This run uses the IHP SG13G2 PDK with a modified .lib file. The gates' delay, capacitance and power values were changed, so the results differ from those of the original IHP SG13G2. The other PDK files (.lef, .gds, wire RC) are unchanged.

===== config.mk =====
export PLATFORM = ihp-sg13g2
export DESIGN_NAME = add_pipe_ctrl
export DESIGN_NICKNAME = d
export VERILOG_FILES = /design/src/rtl/add_pipe_ctrl.sv
export SDC_FILE = /design/constraint.sdc
export NUM_CORES = 1
export LEC_CHECK = 0
export BUFFER_PORTS_ARGS = -buffer_cell sg13g2_buf_2
export CAP_MARGIN = 10
export CORE_UTILIZATION = 48
export CTS_CLUSTER_DIAMETER = 100
export DETAILED_ROUTE_END_ITERATION = 7
export LIB_FILES = /design/modified/sg13g2_stdcell_typ_1p20V_25C.lib
export PLACE_DENSITY = 0.89
export SETUP_SLACK_MARGIN = 0.2
export SLEW_MARGIN = 20
export SYNTH_ARGS = -nofsm -noshare
export SYNTH_HDL_FRONTEND = slang
export SYNTH_SLANG_ARGS = --single-unit

===== constraint.sdc =====
create_clock -name clk -period 1.41 [get_ports clk]
set_input_delay 0.141 -clock clk [delete_from_list [all_inputs] [get_ports clk]]
set_output_delay 0.141 -clock clk [all_outputs]
set_load 0.02 [all_outputs]

===== src/rtl/add_pipe_ctrl.sv =====
// Two-stage add/subtract pipeline controller that drives an external 32-bit adder.
// S1 holds the operands and op; S2 holds the registered sum and flags.
module add_pipe_ctrl (
    input  logic        clk,
    input  logic        rst_n,
    input  logic        flush,
    input  logic        in_valid,
    output logic        in_ready,
    input  logic [31:0] in_a,
    input  logic [31:0] in_b,
    input  logic [1:0]  in_op,
    output logic [31:0] add_a,
    output logic [31:0] add_b,
    output logic        add_cin,
    input  logic [31:0] add_sum,
    input  logic        add_cout,
    output logic        out_valid,
    input  logic        out_ready,
    output logic [31:0] out_result,
    output logic        out_c,
    output logic        out_v,
    output logic        out_z,
    output logic        out_n
);

    localparam int unsigned W = 32;

    typedef enum logic [1:0] {
        OP_ADD = 2'b00,
        OP_SUB = 2'b01,
        OP_ADC = 2'b10,
        OP_SBC = 2'b11
    } op_e;

    logic         s1_valid;
    logic [W-1:0] s1_a;
    logic [W-1:0] s1_b;
    op_e          s1_op;
    logic         carry_q;

    logic         s2_load;
    logic         accept;
    logic         ovf;

    // Handshake, adder operand steering and overflow detection
    always_comb begin
        s2_load  = s1_valid && (!out_valid || out_ready) && !flush;
        in_ready = !flush && (!s1_valid || s2_load);
        accept   = in_valid && in_ready;
        add_a    = s1_a;
        add_b    = s1_b;
        add_cin  = 1'b0;
        case (s1_op)
            OP_ADD: begin
                add_cin = 1'b0;
            end
            OP_SUB: begin
                add_b   = ~s1_b;
                add_cin = 1'b1;
            end
            OP_ADC: begin
                add_cin = carry_q;
            end
            OP_SBC: begin
                add_b   = ~s1_b;
                add_cin = carry_q;
            end
            default: begin
                add_cin = 1'b0;
            end
        endcase
        ovf = (add_a[W-1] == add_b[W-1]) && (add_sum[W-1] != add_a[W-1]);
    end

    // S1: operand stage
    always_ff @(posedge clk or negedge rst_n) begin
        if (!rst_n) begin
            s1_valid <= 1'b0;
            s1_a     <= '0;
            s1_b     <= '0;
            s1_op    <= OP_ADD;
        end else begin
            if (flush) begin
                s1_valid <= 1'b0;
            end else if (accept) begin
                s1_valid <= 1'b1;
            end else if (s2_load) begin
                s1_valid <= 1'b0;
            end
            if (accept) begin
                s1_a  <= in_a;
                s1_b  <= in_b;
                s1_op <= op_e'(in_op);
            end
        end
    end

    // S2: result stage; carry_q tracks the most recently completed op and survives flush
    always_ff @(posedge clk or negedge rst_n) begin
        if (!rst_n) begin
            out_valid  <= 1'b0;
            out_result <= '0;
            out_c      <= 1'b0;
            out_v      <= 1'b0;
            out_z      <= 1'b0;
            out_n      <= 1'b0;
            carry_q    <= 1'b0;
        end else begin
            if (flush) begin
                out_valid <= 1'b0;
            end else if (s2_load) begin
                out_valid <= 1'b1;
            end else if (out_ready) begin
                out_valid <= 1'b0;
            end
            if (s2_load) begin
                out_result <= add_sum;
                out_c      <= add_cout;
                out_v      <= ovf;
                out_z      <= (add_sum == '0);
                out_n      <= add_sum[W-1];
                carry_q    <= add_cout;
            end
        end
    end

endmodule

===== ihp-sg13g2_excerpts/config.mk =====
# From ihp-sg13g2/config.mk (excerpt)
# The design's config.mk overrides what is set with ?=.
export DONT_USE_CELLS += \
sg13g2_lgcp_1 \
sg13g2_sighold \
sg13g2_slgcp_1 \
sg13g2_dfrbp_2
export MIN_ROUTING_LAYER    ?= Metal2
export MAX_ROUTING_LAYER    ?= Metal5

===== ihp-sg13g2_excerpts/tech.lef =====
# From ihp-sg13g2/lef/sg13g2_tech.lef (excerpt)
LAYER Metal2
  TYPE ROUTING ;
  DIRECTION VERTICAL ;
  PITCH 0.48 ;
  WIDTH 0.20 ;
END Metal2
LAYER Metal3
  TYPE ROUTING ;
  DIRECTION HORIZONTAL ;
  PITCH 0.42 ;
  WIDTH 0.20 ;
END Metal3
LAYER Metal4
  TYPE ROUTING ;
  DIRECTION VERTICAL ;
  PITCH 0.48 ;
  WIDTH 0.20 ;
END Metal4
LAYER Metal5
  TYPE ROUTING ;
  DIRECTION HORIZONTAL ;
  PITCH 0.42 ;
  WIDTH 0.20 ;
END Metal5
# From ihp-sg13g2/lef/sg13g2_stdcell.lef (excerpt)
SITE CoreSite
  CLASS CORE ;
  SIZE 0.48 BY 3.78 ;
END CoreSite

===== ihp-sg13g2_excerpts/setRC.tcl =====
# From ihp-sg13g2/setRC.tcl (excerpt)
# Resistance in kohm and capacitance in pF, per um of wire. Final timing uses extracted values instead.
set_layer_rc -layer Metal2 -resistance 2.53519E-03 -capacitance 1.69121E-04
set_layer_rc -layer Metal3 -resistance 1.54329E-03 -capacitance 1.82832E-04
set_layer_rc -layer Metal4 -resistance 6.31424E-04 -capacitance 1.66454E-04
set_layer_rc -layer Metal5 -resistance 6.84051E-04 -capacitance 8.57431E-05
set_wire_rc -signal -resistance 2.07259E-03 -capacitance 1.73072E-04
set_wire_rc -clock -resistance 2.48603E-03 -capacitance 1.44812E-04

===== ihp-sg13g2_excerpts/modified/cells.lib =====
/* modified .lib (not the original values) */
/* Excerpt of the modified library that the flow read. Cells: for some kinds of gate, the type with
   the most total area after synthesis of run 1. It also covers part of the worst setup path after
   synthesis of run 1. Delay tables are given for some arcs of that path, cut to the rows and
   columns near its slews and loads. Of an arc's conditions, only those that set its delay on the
   path are kept. The other tables are samples, cut to their first index points. Everything else is
   left out. */
/* /design/modified/sg13g2_stdcell_typ_1p20V_25C.lib (modified) */
library (sg13g2_stdcell_typ_1p20V_25C) {
  delay_model : table_lookup;
  capacitive_load_unit (1,pf);
  leakage_power_unit : "1pW";
  time_unit : "1ns";
  voltage_unit : "1V";
  nom_voltage : 1.2;
  power_lut_template (POWER_7x7ds1) {
    variable_1 : input_transition_time;
    variable_2 : total_output_net_capacitance;
  }
  lu_table_template (TIMING_DELAY_7x7ds1) {
    variable_1 : input_net_transition;
    variable_2 : total_output_net_capacitance;
  }
  power_lut_template (passive_POWER_7x1ds1) {
    variable_1 : input_transition_time;
  }
  cell (sg13g2_a21oi_2) {
    area : 14.5152;
    cell_leakage_power : 109.894;
    pin (Y) {
      direction : "output";
      function : "!((A1*A2)+B1)";
      max_capacitance : 0.6;
      timing () {
        related_pin : "A2";
        timing_sense : negative_unate;
        timing_type : combinational;
        cell_fall (TIMING_DELAY_7x7ds1) {
          index_1 ("0.0186, 0.0966");
          index_2 ("0.001, 0.0468, 0.078");
          values ( \
            "0.0578296, 0.195853, 0.286932", \
            "0.0975547, 0.248943, 0.340745" \
          );
        }
      }
    }
    pin (A1) {
      direction : "input";
      capacitance : 0.00645247;
      rise_capacitance : 0.0063915;
      fall_capacitance : 0.00651344;
    }
    pin (A2) {
      direction : "input";
      capacitance : 0.00674911;
      rise_capacitance : 0.00685021;
      fall_capacitance : 0.00664801;
    }
    pin (B1) {
      direction : "input";
      capacitance : 0.00626052;
      rise_capacitance : 0.00641763;
      fall_capacitance : 0.0061034;
    }
  }
  cell (sg13g2_buf_4) {
    area : 14.5152;
    pin (X) {
      direction : "output";
      function : "A";
      max_capacitance : 1.2;
      timing () {
        related_pin : "A";
        timing_sense : positive_unate;
        timing_type : combinational;
        cell_rise (TIMING_DELAY_7x7ds1) {
          index_1 ("0.0186, 0.0966, 0.174");
          index_2 ("0.001, 0.0936");
          values ( \
            "0.0708627, 0.146472", \
            "0.112562, 0.189354", \
            "0.142069, 0.221334" \
          );
        }
      }
    }
    pin (A) {
      direction : "input";
      capacitance : 0.00496088;
      rise_capacitance : 0.00517133;
      fall_capacitance : 0.00475045;
    }
  }
  cell (sg13g2_buf_8) {
    area : 23.5872;
    cell_leakage_power : 512.591;
    pin (X) {
      direction : "output";
      function : "A";
      max_capacitance : 2.4;
      timing () {
        related_pin : "A";
        timing_sense : positive_unate;
        timing_type : combinational;
        cell_rise (TIMING_DELAY_7x7ds1) {
          index_1 ("0.0186, 0.0966");
          index_2 ("0.001, 0.1872");
          values ( \
            "0.0558704, 0.128711", \
            "0.0936785, 0.167695" \
          );
        }
      }
    }
    pin (A) {
      direction : "input";
      capacitance : 0.0114781;
      rise_capacitance : 0.0116699;
      fall_capacitance : 0.0112864;
    }
  }
  cell (sg13g2_dfrbpq_1) {
    area : 48.9888;
    cell_leakage_power : 234.837;
    pin (Q) {
      direction : "output";
      function : "IQ";
      max_capacitance : 0.3;
      timing () {
        related_pin : "CLK";
        timing_sense : non_unate;
        timing_type : rising_edge;
        cell_rise (TIMING_DELAY_7x7ds1) {
          index_1 ("0.0186, 0.0966");
          index_2 ("0.001, 0.0234");
          values ( \
            "0.184448, 0.261436", \
            "0.228782, 0.306448" \
          );
        }
      }
    }
    pin (CLK) {
      direction : "input";
      capacitance : 0.00379446;
      rise_capacitance : 0.00406801;
      fall_capacitance : 0.00347532;
      internal_power () {
        rise_power (passive_POWER_7x1ds1) {
          index_1 ("0.0186, 0.0966, 0.174");
          values ( \
            "0.0180063, 0.0173766, 0.0174196" \
          );
        }
      }
    }
    pin (D) {
      direction : "input";
      capacitance : 0.00194488;
      rise_capacitance : 0.00193106;
      fall_capacitance : 0.00195872;
    }
    pin (RESET_B) {
      direction : "input";
      capacitance : 0.00696872;
      rise_capacitance : 0.00698233;
      fall_capacitance : 0.00695738;
    }
    ff (IQ,IQN) {
      clear : "RESET_B'";
      clocked_on : "CLK";
      next_state : "D";
    }
  }
  cell (sg13g2_mux2_1) {
    area : 18.144;
    cell_leakage_power : 189.681;
    pin (X) {
      direction : "output";
      function : "(!S*A0)+(S*A1)";
      max_capacitance : 0.3;
      timing () {
        related_pin : "S";
        timing_sense : negative_unate;
        timing_type : combinational;
        when : "(A0 * !A1)";
        cell_fall (TIMING_DELAY_7x7ds1) {
          index_1 ("0.0186, 0.0966, 0.174");
          index_2 ("0.001, 0.0234, 0.039");
          values ( \
            "0.134449, 0.198543, 0.233587", \
            "0.166832, 0.230857, 0.266019", \
            "0.187468, 0.251378, 0.286684" \
          );
        }
      }
      internal_power () {
        related_pin : "S";
        rise_power (POWER_7x7ds1) {
          index_1 ("0.0186, 0.0966, 0.174");
          index_2 ("0.001, 0.0234");
          values ( \
            "0.0111644, 0.0116326", \
            "0.0110521, 0.0114965", \
            "0.0110137, 0.011371" \
          );
        }
      }
    }
    pin (A0) {
      direction : "input";
      capacitance : 0.00280836;
      rise_capacitance : 0.00285124;
      fall_capacitance : 0.00276546;
    }
    pin (A1) {
      direction : "input";
      capacitance : 0.00291346;
      rise_capacitance : 0.00295617;
      fall_capacitance : 0.00287074;
    }
    pin (S) {
      direction : "input";
      capacitance : 0.00510081;
      rise_capacitance : 0.00514756;
      fall_capacitance : 0.00505407;
    }
  }
  cell (sg13g2_nand2_2) {
    area : 10.8864;
    pin (Y) {
      direction : "output";
      function : "!(A*B)";
      max_capacitance : 0.6;
      timing () {
        related_pin : "B";
        timing_sense : negative_unate;
        timing_type : combinational;
        cell_rise (TIMING_DELAY_7x7ds1) {
          index_1 ("0.0186, 0.0966, 0.174, 0.3294");
          index_2 ("0.001, 0.0468");
          values ( \
            "0.0337194, 0.123745", \
            "0.0668186, 0.1829", \
            "0.0838432, 0.230223", \
            "0.106394, 0.304565" \
          );
        }
      }
    }
    pin (A) {
      direction : "input";
      capacitance : 0.00564754;
      rise_capacitance : 0.00574106;
      fall_capacitance : 0.00555402;
    }
    pin (B) {
      direction : "input";
      capacitance : 0.00577026;
      rise_capacitance : 0.00601183;
      fall_capacitance : 0.00552869;
    }
  }
  cell (sg13g2_nand4_1) {
    area : 10.8864;
    cell_leakage_power : 44.8702;
    pin (Y) {
      direction : "output";
      function : "!(A*B*C*D)";
      max_capacitance : 0.3;
    }
    pin (A) {
      direction : "input";
      capacitance : 0.00289974;
      rise_capacitance : 0.00293149;
      fall_capacitance : 0.00286798;
    }
    pin (B) {
      direction : "input";
      capacitance : 0.00304044;
      rise_capacitance : 0.00313805;
      fall_capacitance : 0.00294283;
    }
    pin (C) {
      direction : "input";
      capacitance : 0.00305936;
      rise_capacitance : 0.0031698;
      fall_capacitance : 0.00294892;
    }
    pin (D) {
      direction : "input";
      capacitance : 0.00302933;
      rise_capacitance : 0.00315248;
      fall_capacitance : 0.00290619;
    }
  }
  cell (sg13g2_nor2b_2) {
    area : 12.7008;
    pin (Y) {
      direction : "output";
      function : "!(A+!B_N)";
      max_capacitance : 0.6;
      timing () {
        related_pin : "B_N";
        timing_sense : positive_unate;
        timing_type : combinational;
        cell_rise (TIMING_DELAY_7x7ds1) {
          index_1 ("0.0966, 0.174");
          index_2 ("0.001, 0.0468");
          values ( \
            "0.114252, 0.247084", \
            "0.138993, 0.272603" \
          );
        }
      }
    }
    pin (A) {
      direction : "input";
      capacitance : 0.00657911;
      rise_capacitance : 0.00676046;
      fall_capacitance : 0.00639778;
    }
    pin (B_N) {
      direction : "input";
      capacitance : 0.00310935;
      rise_capacitance : 0.00316102;
      fall_capacitance : 0.00305767;
    }
  }
  cell (sg13g2_nor4_1) {
    area : 10.8864;
    cell_leakage_power : 59.8571;
    pin (Y) {
      direction : "output";
      function : "!(A+B+C+D)";
      max_capacitance : 0.3;
    }
    pin (A) {
      direction : "input";
      capacitance : 0.00346463;
      rise_capacitance : 0.00342478;
      fall_capacitance : 0.00350446;
    }
    pin (B) {
      direction : "input";
      capacitance : 0.00348348;
      rise_capacitance : 0.00347289;
      fall_capacitance : 0.00349406;
    }
    pin (C) {
      direction : "input";
      capacitance : 0.0034479;
      rise_capacitance : 0.00346396;
      fall_capacitance : 0.00343184;
    }
    pin (D) {
      direction : "input";
      capacitance : 0.0032858;
      rise_capacitance : 0.00339237;
      fall_capacitance : 0.00317925;
    }
  }
  cell (sg13g2_o21ai_1) {
    area : 9.072;
    cell_leakage_power : 58.2544;
    pin (Y) {
      direction : "output";
      function : "!((A1+A2)*B1)";
      max_capacitance : 0.3;
      timing () {
        related_pin : "A1";
        timing_sense : negative_unate;
        timing_type : combinational;
        cell_rise (TIMING_DELAY_7x7ds1) {
          index_1 ("0.0186, 0.0966, 0.174");
          index_2 ("0.001, 0.0234, 0.039");
          values ( \
            "0.10962, 0.366748, 0.542814", \
            "0.156371, 0.419892, 0.596422", \
            "0.18677, 0.465375, 0.64255" \
          );
        }
      }
    }
    pin (A1) {
      direction : "input";
      capacitance : 0.00414701;
      rise_capacitance : 0.00426094;
      fall_capacitance : 0.00403307;
    }
    pin (A2) {
      direction : "input";
      capacitance : 0.00410894;
      rise_capacitance : 0.00433887;
      fall_capacitance : 0.003879;
    }
    pin (B1) {
      direction : "input";
      capacitance : 0.00394784;
      rise_capacitance : 0.00405853;
      fall_capacitance : 0.00383716;
    }
  }
  cell (sg13g2_xor2_1) {
    area : 14.5152;
    cell_leakage_power : 99.8012;
    pin (X) {
      direction : "output";
      function : "(A^B)";
      max_capacitance : 0.3;
      timing () {
        related_pin : "A";
        timing_sense : non_unate;
        timing_type : combinational;
        cell_rise (TIMING_DELAY_7x7ds1) {
          index_1 ("0.0186, 0.0966, 0.174");
          index_2 ("0.001, 0.0234, 0.039");
          values ( \
            "0.0710587, 0.230707, 0.34005", \
            "0.105681, 0.270758, 0.380457", \
            "0.126868, 0.304472, 0.415089" \
          );
        }
      }
      internal_power () {
        related_pin : "B";
        rise_power (POWER_7x7ds1) {
          index_1 ("0.0186, 0.0966");
          index_2 ("0.001, 0.0234, 0.039");
          values ( \
            "0.0112065, 0.0105462, 0.0102048", \
            "0.0101075, 0.01002, 0.00979942" \
          );
        }
      }
    }
    pin (A) {
      direction : "input";
      capacitance : 0.00804338;
      rise_capacitance : 0.00813911;
      fall_capacitance : 0.00794763;
    }
    pin (B) {
      direction : "input";
      capacitance : 0.00718985;
      rise_capacitance : 0.00730348;
      fall_capacitance : 0.00707623;
    }
  }
}

(results with the modified .lib)
Word level (Yosys, flattened, before mapping)
Index checks and enable logic that the tools add are counted.
{ "classes": {"bitwise_logic": 1, "n_eq_ne": 5, "reduce_logical": 16, "mux": 8} }
{ "op_table": {"columns": ["op", "count"], "rows": [
  ["$logic_not A32 Y1", 1],
  ["$mux W32", 1],
  ["$not A32 Y32", 1],
  ["$mux W1", 6],
  ["$reduce_bool A3 Y1", 2],
  ["$logic_and A1 B1 Y1", 5],
  ["$eq A2 B2 Y1 const B", 2],
  ["$reduce_or A2 Y1", 2],
  ["$logic_not A1 Y1", 3],
  ["$pmux W1 S3", 1],
  ["$eq A2 B1 Y1 const B", 1],
  ["$logic_not A2 Y1", 1],
  ["$logic_or A1 B1 Y1", 2],
  ["$eq A1 B1 Y1", 1],
  ["$ne A1 B1 Y1", 1]
]} }
{ "word_totals": {"reg_bits": 104, "out_inout_bits": 103, "elab_cells": 40} }

Logic depth before layout (Yosys ltp)
Gate-level depths: netlist of run 1.
{ "depth": {"depth_word": 9, "ltp_mapped": 6, "depth_no_buf": 4} }

Worst setup path after synthesis of run 1
Ideal clock, no wire load.
{ "synth_path": {"kind": "register to register", "from": "reg out_valid", "to": "reg s1_op[0]", "arrival_time_ps": 1122, "path_buffers": 2, "t_required_ps": 1263, "setup_time_ps": 147, "setup_slack_ps": 141, "path_stages_with_launch": 7, "path_cell_list": "dfrbpq_1 -> nor2b_2 -> a21oi_2 -> nand2_2 -> buf_4 -> buf_8 -> mux2_1"} }
{ "synth_via": {"elab_chain_cells": 7} }
{ "synth_lines": {"columns": ["item", "line", "rtl"], "rows": [
  ["start, declared", "17", "output logic out_valid,"],
  ["start signal, assigned", "101", "out_valid <= 1'b0;"],
  ["start signal, assigned", "110", "out_valid <= 1'b0;"],
  ["start signal, assigned", "112", "out_valid <= 1'b1;"],
  ["$logic_not A1 Y1", "47", "s2_load = s1_valid && (!out_valid || out_ready) && !flush;"],
  ["$logic_or A1 B1 Y1", "47", null],
  ["$logic_and A1 B1 Y1 (2 in a row)", "47", null],
  ["$logic_or A1 B1 Y1", "48", "in_ready = !flush && (!s1_valid || s2_load);"],
  ["$logic_and A1 B1 Y1", "48", null],
  ["net in_ready", "8", "output logic in_ready,"],
  ["$logic_and A1 B1 Y1", "49", "accept = in_valid && in_ready;"],
  ["end signal, assigned", "93", "s1_op <= op_e'(in_op);"],
  ["end, declared", "38", "op_e s1_op;"]
]} }
The timed path passes the listed nets, and every way through them passes these cells.
A chain may end at the register's enable or synchronous reset.

Worst setup path after layout of run 1
{ "layout_path": {"from": "reg s1_op[0]", "to": "out add_b[12]"} }
{ "layout_via": {"elab_chain_cells": 3, "elab_cells_between_ends": 4} }
{ "layout_lines": {"columns": ["item", "line", "rtl"], "rows": [
  ["$eq A2 B2 Y1 / $eq A2 B1 Y1 (equally long branches)", "53", "case (s1_op)"],
  ["$reduce_or A2 Y1 (no source line) *", null, null],
  ["$mux W32 *", null, null],
  ["end, declared", "13", "output logic [31:0] add_b,"]
]} }
Every way passes the cells marked *; elsewhere a longest branch is shown, timed or not.

The excerpt's cells in the synthesized netlist of run 1
{ "synth_cell_usage": {"columns": ["lib_cell", "count", "area_um2"], "rows": [
  ["dfrbpq_1", 103, 5045.8],
  ["mux2_1", 100, 1814.4],
  ["xor2_1", 32, 464.5],
  ["buf_8", 4, 94.3],
  ["nor4_1", 8, 87.1],
  ["nand4_1", 2, 21.8],
  ["a21oi_2", 1, 14.5],
  ["buf_4", 1, 14.5],
  ["nor2b_2", 1, 12.7],
  ["nand2_2", 1, 10.9],
  ["o21ai_1", 1, 9.1],
  ["other types (10)", 23, 201.4],
  ["total", 277, 7791.0]
]} }

Slew, load and delay along the worst setup path after synthesis of run 1
Ideal clock, no wire load.
{ "synth_launch": {"kind": "register to register", "launch_clock_arrival_ns": 0.0000} }
{ "synth_arcs": {"columns": ["lib_cell", "arc", "edge_in_out", "in_slew_ns", "load_cap_pF", "arc_delay_ns", "t_out_ns"], "rows": [
  ["dfrbpq_1", "CLK to Q", "rise to rise", 0.0000, 0.0232, 0.2499, 0.2499],
  ["nor2b_2", "B_N to Y", "rise to rise", 0.1206, 0.0160, 0.1657, 0.4156],
  ["a21oi_2", "A2 to Y", "rise to fall", 0.0834, 0.0255, 0.1707, 0.5862],
  ["nand2_2", "B to Y", "fall to rise", 0.1411, 0.0123, 0.1096, 0.6958],
  ["buf_4", "A to X", "rise to rise", 0.0820, 0.0776, 0.1681, 0.8639],
  ["buf_8", "A to X", "rise to rise", 0.0926, 0.0515, 0.1118, 0.9757],
  ["mux2_1", "S to X", "rise to fall", 0.0416, 0.0020, 0.1468, 1.1224]
]} }
{ "synth_path_end": {"arrival_time_ns": 1.1224, "t_required_ns": 1.2633, "setup_slack_ns": 0.1408} }

(results with the modified .lib)
==> results, run 1 <==
- The number of antenna diodes in the final layout is 0.
- The most common library cell in the layout ignoring fill and taps is buf_2.
- The post-layout minimum cycle time is 1.30 ns.
- The final total power is 12.0 mW.
- The simple logic cell fraction of the synthesized area is 2.63%.
- Along the worst path, the maximum fanout reaches 4.
- The most area-hungry cell type in the Yosys netlist is dfrbpq_1.
- Leaving out fill and tap cells, the most frequent cells in the layout are 216 x buf_2, 102 x dfrbpq_1, 102 x dlygate4sd3_1.
- The count of buffer and inverter cells on the critical path is 3.
- The worst stage delay on the critical path is 0.27 ns.
- The share of synthesized area in the top cell type comes to 64.8%.
- The share of post-route cells with drive strength above 1 is 40.7%.
- The average wire per cell in the routed design is 32.3 um.
- Per report_power, the sequential group accounts for 62.8% of the total.
- The tap cell count is 0.
- Counting every net in the synthesized netlist gives 381.
- The pre-antenna-repair detailed-routing pass consisted of 4 iterations.
- The number of global-route vias before repair is 3876.
- Derived from the worst setup path, the maximum achievable clock frequency is 768 MHz.
- Counting flops and latches in the post-synthesis netlist gives 103.
- Ranked by total cell area, the synthesized netlist is headed by dfrbpq_1 65%, mux2_1 23%, xor2_1 6.0%.
- Data on the critical path is required at its endpoint by 1.27 ns.
- Multiplexer cells account for 23.3% of the synthesized area.
- The startpoint identified for the worst register-to-register timing path is out_valid.
- The area of combinational cells with multiple inputs is 2560 um^2.
- The Metal2 wire length is 12700 um.
- In this run the horizontal extent of the chip is 162 um.
- The number of unique standard cell types used by synthesis is 21.
- The number of buffers added by the clock tree synthesis step is 17.
- The routed design has 21200 um of wire.
- Per report_power, the clock group accounts for 17.4% of the total.
- The I/O pin total is 207.
- The signal on the critical path passes through buf_8, buf_8, xor2_1, buf_2.
- The pin count of the biggest net entering global routing is 17.
- The sequential area share after synthesis is 64.8%.
- The wire-length estimate of the detail-placed layout is 14800 um.
- The power spent charging and discharging nets is 2.07 mW.
- Dividing the synthesized area by the synthesized cell count gives 28.1 um^2.
- The flow ran to the end, but the final reports show violations.
- The static leakage is 221 nW.
- During placement, the flow inserted port buffers numbering 206.
- Setup total negative slack on the finished layout was measured at 0 ns.
- The first global-routing pass estimated 30700 um of wire.
- The Metal3 routed wirelength is 7510 um.
- The checks that failed: fanout limit.
- Compared with the post-synthesis result, the final layout area differs by 62.7%.
- The overall die area is 26400 um^2.
- The worst pin sits at a relative slew slack of 88.3%.
- The worst reg2reg path depth is 8.
- The cell-internal power is 9.95 mW.
- The type of the worst setup path is reg -> out.
- TritonCTS built the clock tree.
- Summing over every cut layer, the via total after detailed routing is 3622.
- The clock root buffer is buf_4.
- The mapped netlist covers 7790 um^2.
- The antenna violation net count after detailed routing is 0.
- The via density per instance is 5.50.
- Data on the critical path arrives at its endpoint at 1.16 ns.
- The number of failing hold endpoints at the final stage is 0.
- The later pin in the worst-skew pair is clocked with a latency of 0.38 ns.
- The kind of cell with the highest combined delay along the critical path is buffers and inverters.
- Synthesis handed over a netlist of 277 instances.
- Tracing the worst setup path back leads to its startpoint at s1_op[0].
- For this run, the number of Yosys warnings is 1.
- The critical path capture point type is an output port.
- The area inside the core boundary is 15800 um^2.
- At the pin with the least slew margin, the transition time is 0.293 ns.
- The dominant combinational cell family by area after synthesis is multiplexers.
- The global placement routability congestion is 0.569.
- The library cell appearing most often on the critical path is buf_8.
- The final number of max-transition violations is 0.
- Hold timing on the final database bottoms out at a slack of 0.0338 ns.
- After filler insertion, the fill cell instance count of the layout stands at 521.
- The Metal4 wire length is 966 um.
- After detailed placement, the total cell area comes to 9900 um^2.
- The register area is 5050 um^2.
- The cell area after layout is 12700 um^2.
- At the end of the flow, the number of nets in the layout was 755.
- Counting every sink on the clock net gives 103.
- The worst hold path belongs to the class in -> async.
- STA classifies the critical path startpoint as a flip-flop.
- The H-tree generated during clock tree synthesis spans 4 levels.
- The initial utilization of the core area, before any placement, comes to 49.3%.
- The maximum buffer depth of the clock tree is 2.
- The initial antenna violation count is 0.
- The power share of the combinational group is 19.8%.
- In this run the power density over the cells is 948 nW/um^2.
- After clock tree synthesis, the clock-pin slew on the worst setup and hold paths is 0.04 ns.
- The die outline height is 162 um.
- The total of endpoints with negative setup slack in the final report is 0.
- The compound-gate portion of the synthesized area is 0.721%.
- The xor-xnor portion of the synthesized cell area is 5.96%.
- Summed over all layers, the global routing overflow is 0.
- The switching share of total power is 17.2%.
- The worst voltage drop across the vdd grid is 19300 uV.
- The final critical path takes up 92.3% of the cycle.
- In this run the core area contains 33 standard-cell rows.
- Setup repair after global routing could not meet its margin everywhere.
- The max-fanout violation count was 1.
- The count of maximum capacitance violations is 0.
- The slowest library cell on the worst path is dfrbpq_2.
- Across every metal layer, demand over resource in global routing totals 10.7%.
- The clock arrives with 0.00578 ns of skew.
- The violation count after the first detailed-route iteration is 208.
- After detailed routing, the number of remaining DRC violations is 0.
- The depth of the critical timing path with buffers and inverters included is 4.
==> per-stage QoR <==
stage / setup WS, ns / cells / util (%)
floorplan: 0.205 / 277 / -
finish: 0.108 / 658 / 80.2
CTS: 0.0926 / 648 / 78.2
detailed placement: -0.0739 / 512 / 62.6
global route: 0.0164 / 658 / 80.2
global placement: 0.185 / 511 / 62.6
==> flip-flops by register name, indices dropped and copies added, names as in the netlist <==
signal,flops
carry_q,1
out_z,1
s1_valid,1
out_v,1
s1_b,32
add_a,32
s1_op,2
out_valid,1
out_result,32
==> cells in the mapped netlist, drive strengths merged <==
cell	count
a21o	1
a21oi	2
a22oi	1
buf	16
dfrbpq	103
mux2	100
nand2	2
nand2b	1
nand4	2
nor2	4
nor2b	3
nor3	1
nor4	8
o21ai	1
xor2	32
==> worst reg2reg max path, delay by kind of cell (launching register included) <==
family / cells / stage delay, ns
multiplexers: 1 / 0.12
buffers and inverters: 4 / 0.36
AND/OR/NAND/NOR: 2 / 0.24
flip-flops: 1 / 0.21
AO/OA/AOI/OAI: 1 / 0.12
==> routing by layer <==
layer	part of all wire, %	global-route usage [%]	vias to the layer above
Metal3	35	13.3	97
Metal2	60	30.8	1709
Metal4	4.5	0.653	3
Metal1	-	-	1813
Metal5	0.11	0	-
==> power by group through the flow <==
| stage | sequential [mW] | clock (mW) | combinational [mW] |
|---|---|---|---|
| after floorplan | 7.73 | 0 | 0.815 |
| after global placement | 7.58 | 0 | 1.87 |
| after detailed placement | 7.61 | 0 | 1.91 |
| after CTS | 7.54 | 2.12 | 2.31 |
| after global routing | 7.58 | 2.23 | 2.50 |
| final | 7.55 | 2.09 | 2.38 |
==> logic make-up (layout without fill, tap and decap cells) <==
kind of cell / after synthesis / count (layout)
DFF: 103 / 103
muxes: 100 / 100
and+or+nand+nor: 21 / 21
AOI/OAI and AO/OA: 5 / 5
buffers and inverters: 16 / 397
xor gates and xnor gates: 32 / 32
==> area by class of cell <==
class / instances / area share (%)
repair buffers: 371 / 36.5
multi-input cells: 158 / 20.2
clock buffers: 17 / 3.09
clock inverters: 9 / 0.386
flip-flops and latches: 103 / 39.8
==> path summary, 6_finish.rpt <==
path | end | slack [ns]
max reg2reg | add_a[17] | 0.21
min in group clk | s1_b[31] | 0.17
min reg2reg | add_a[29] | 0.36
min | add_a[21] | 0.03
max in group asynchronous | out_result[6] | 0.81
max | add_b[12] | 0.11
==> what timing repair did <==
action                     4_1_cts  5_1_grt
hold buffers                   102        0
cloned                           0        0
resized for setup               35       24
setup buffers                    8       10
setup endpoints to repair       83      106
hold endpoints to repair       101        0
pin swaps                        9        2
Power figures use the tool's default switching activity.
==> inputs of run 2 (changes only) <==
ABC_AREA = 1   (was not set)
CORE_UTILIZATION = 36   (was 48)
PLACE_DENSITY = 0.71   (was 0.89)
(results with the modified .lib)
==> run 2 against run 1 <==
Utilization decreased by 22 points. First-iteration DRC count decreased by 36%. The run still ends with fanout limit unresolved. Highest routed layer is now Metal4. Register-to-register slack improved by 0.02 ns. Critical path depth unchanged. Synthesized area increased by 2.6%. Via count decreased by 3.2%. Clock skew decreased by 0.0039 ns. Non-clock buffer count decreased by 15. Clock power increased by 64%. Wire length decreased by 5.9%.
==> results, run 2 <==
- The part of the power in registers is 56.8% (-6.0 points).
- The setup total negative slack is 0 ns (unchanged).
- The post-layout minimum cycle time came to 1.24 ns (-0.0593 ns).
- The power share of the combinational group is 17.5% (-2.3 points).
- The most used flip-flop cell after synthesis is dfrbpq_1.
- The power spent charging and discharging nets is 2.23 mW (+7.7%).
- The pin count of the biggest net entering global routing came to 17 (unchanged).
- The initial core utilization is 36.6% (-13 points).
- After synthesis, the cell types taking the most area are dfrbpq_1 63%, mux2_1 22%, xor2_1 5.6%.
- The share of the clock period used by the worst path after layout is 88.1% (-4.2 points).
- The clock-pin slew on the worst setup and hold paths is 0.03 ns (about the same).
- The global-route wire length before repair is 29200 um (-4.8%).
- The mean instance size in the synthesized netlist is 25.8 um^2 (-8.3%).
- The Metal3 routed wirelength came to 8390 um (+12%).
- The count of warnings emitted by yosys was 1 (unchanged).
- The maximum buffer depth of the clock tree is 2 (unchanged).
- The highest attainable clock frequency came to 805 MHz (+4.8%).
- The total of endpoints with negative setup slack in the final report was 0 (unchanged).
- The Metal4 wire length came to 224 um (-77%).
- After synthesis, the most frequently instantiated cells are 103 x dfrbpq_1, 97 x mux2_1, 31 x xor2_1.
- The data arrival time at the worst-slack endpoint is 1.10 ns (-0.06 ns).
- The sequential area share after synthesis is 63.1% (-1.7 points).
- The cell area reported after detailed placement is 9990 um^2 (+0.99%).
- The switching share of total power is 16.7% (-0.48 points).
- The area growth from synthesis to layout is 59.1%.
- The part of the total power dissipated in the clock network is 25.7% (+8.3 points).
- In the layout the commonest cells are 222 x buf_2, 102 x dfrbpq_1, 97 x mux2_1.
- The endpoint of the worst-slack reg-to-reg timing path is add_a[8].
- The count of antenna diodes in the layout is 0 (unchanged).
- Of all cell types, the one taking the most synthesized area is dfrbpq_1.
- The maximum fanout along the worst path is 6 (+2).
- The count of vias placed by the detailed router is 3506 (-3.2%).
- The classification of the worst-slack hold path is in -> reg.
- The number of buffers added by the clock tree synthesis step was 17 (unchanged).
- The overall die area was 33900 um^2 (+28%).
- Setup repair after global routing could not meet its margin everywhere.
- The worst reg2reg path depth is 8 (unchanged).
- The measured slew at the worst slew-check pin is 0.297 ns (+0.00349 ns).
- The number of H-tree levels is 4 (unchanged).
- The placement row count is 39 (+18%).
- The final reports fail on fanout limit.
- The worst flop-to-flop path startpoint is out_valid.
- The net count reported at finish is 773 (+2.4%).
- The number of global-route vias before repair is 3848 (-0.72%).
- The Metal2 wire length was 11400 um (-11%).
- The global-route congestion overflow total is 0 (unchanged).
- The relative slew slack was 88.2% (-0.14 points).
- The initial antenna violation count is 0 (unchanged).
- The dominant cell by count in the synthesized netlist is dfrbpq_1.
- The max-fanout violation count is 1 (unchanged).
- The count of buffers inserted at the top-level ports came to 206 (unchanged).
- The synthesized instance count was 310 (+12%).
- The overall routing resource usage is 7.76% (-2.9 points).
- The final routed wirelength across all metal layers is 20000 um (-5.9%).
- The number of failing hold endpoints at the final stage was 0 (unchanged).
- The via density per instance is 5.19 (-5.8%).
- The DRC violations left is 0 (unchanged).
- The horizontal extent of the die is 184 um (+13%).
- The number of nets in the synthesized netlist is 414 (+8.7%).
- STA classifies the critical path endpoint as an output port.
- The total number of clock tree sinks is 103 (unchanged).
- The netlist area before placement was 8000 um^2 (+2.6%).
- The cell area after layout is 12700 um^2 (+0.34%).
- The synthesized flop and latch total is 103 (unchanged).
- The violation count after the first detailed-route iteration is 133 (-36%).
- The kind of launch point of the worst setup path is a flip-flop.
- The most common library cell in the layout ignoring fill and taps is buf_2.
- The critical path starts at s1_op[0].
- The global placement routability congestion is 0.587 (+3.1%).
- The setup slack on the worst flop-to-flop path is 0.23 ns (+0.02 ns).
- The area inside the core boundary came to 21900 um^2 (+38%).
- The antenna violation net count after detailed routing is 0 (unchanged).
- The clock latency at the later pin of the worst-skew pair is 0.34 ns (-0.04 ns).
- The detailed-router iteration count before antenna repair is 4 (unchanged).
- The static leakage is 436 nW (+98%).
- TritonCTS built the clock tree.
- The HPWL reported at the end of detailed placement is 14300 um (-3.6%).
- The count of maximum capacitance violations came to 0 (unchanged).
- The tap cell count is 0 (unchanged).
- The I/O pin total is 207 (unchanged).
- The endpoint of the worst setup timing path is add_b[22].
- The worst voltage drop across the vdd grid is 32400 uV (+68%).
- The flow ran to the end, but the final reports show violations.
- The clock skew is 0.00188 ns (-0.00390 ns).
- The type of the worst setup path is reg -> out.
- The post-layout utilization of the core is 58.2% (-22 points).
- Clock tree synthesis selected as its root buffer the cell buf_8.
- The power per unit of standard cell area is 1050 nW/um^2 (+10%).
- The share of post-route cells with drive strength above 1 came to 38.8% (-2.0 points).
- The required time reported for the critical path endpoint was 1.27 ns (about the same).
- The top-area cell type share of the netlist area came to 63.1% (-1.7 points).
- The die outline height is 184 um (+13%).
- The number of unique standard cell types used by synthesis came to 18 (-14%).
- The average wire per cell in the routed design is 29.5 um (-8.4%).
- The final number of max-transition violations is 0 (unchanged).
- The cell-internal power is 11.1 mW (+11%).
==> run 2: cell count changes in the layout (fill, tap and decap cells not counted), sizes merged, moves of 2 or more <==
| cell | delta |
|---|---|
| nor2b | +4 |
| nand2 | +10 |
| nand4 | -2 |
| a21oi | +2 |
| mux2 | -3 |
| inv | +9 |
| nor4 | -8 |
| buf | -6 |
| nor2 | +20 |
| nor3 | +2 |
| dlygate4sd3 | -9 |
==> run 2: kinds of logic (layout without fill, tap and decap cells) <==
logic type / count (synthesis) / after routing / share of synthesized area, %
buffers and inverters: 25 / 391 / 3.74
multiplexers: 97 / 97 / 22.0
flip-flops: 103 / 103 / 63.1
XOR/XNOR: 32 / 32 / 5.81
AO/OA/AOI/OAI: 5 / 5 / 0.567
AND/OR/NAND/NOR: 48 / 48 / 4.77
==> run 2: metal layers <==
metal / vias up / global-route usage (%) / part of all wire, %
Metal5: - / 0 / 0
Metal4: 0 / 0.0930 / 1.1
Metal3: 45 / 11.9 / 42
Metal2: 1608 / 19.9 / 57
Metal1: 1853 / - / -
==> run 2: worst max-delay path, cell delays in order, from the launching register on <==
cell and delay (ns):
dfrbpq_2 0.26, buf_8 0.13, buf_8 0.09, xor2_1 0.15, buf_2 0.14
==> run 2: final cells by class <==
| cell class | count | area, um^2 |
|---|---|---|
| Clock inverter | 9 | 49.0 |
| Inverter | 9 | 50.8 |
| Fill cell | 1064 | 9140 |
| Multi-Input combinational cell | 182 | 2660 |
| Sequential cell | 103 | 5050 |
| Clock buffer | 17 | 749 |
| Timing Repair Buffer | 356 | 4160 |
==> run 2: stage by stage <==
step / cells / power, mW / hold slack (ns) / setup WS (ns)
after floorplan: 310 / 8.61 / 0.211 / 0.293
after global placement: 544 / 9.52 / 0.330 / 0.149
after detailed placement: 544 / 9.55 / 0.331 / 0.115
after CTS: 662 / 13.3 / 0.000408 / 0.143
after global routing: 676 / 13.6 / 0.000439 / 0.0935
final: 676 / 13.3 / 0.0197 / 0.167
==> run 2: power by group through the flow <==
stage                     sequential [mW]  combinational (mW)  clock (mW)
final                                7.57                2.32        3.43
after detailed placement             7.61                1.94           0
after global placement               7.60                1.92           0
after floorplan                      7.75               0.857           0
after CTS                            7.56                2.23        3.49
after global routing                 7.61                2.44        3.59
==> run 2: how the worst min path moves through the flow <==
stage | from | endpoint | slack (ns) | cells after the start
2_1_floorplan | flush | out_valid | 0.21 | 1
3_3_place_gp | flush | out_valid | 0.33 | 2
3_5_place_dp | flush | out_valid | 0.33 | 2
4_1_cts | add_sum[11] | out_result[11] | 0.0004 | 2
5_1_grt | add_sum[13] | out_result[13] | 0.0004 | 2
6_report | add_sum[13] | out_result[13] | 0.02 | 2
==> run 2: timing repair <==
action | CTS | global route
setup buffers | 4 | 9
resized for setup | 22 | 24
endpoints found under the setup margin | 86 | 119
hold buffers | 88 | 5
pin swaps | 6 | 3
hold endpoints to repair | 89 | 5
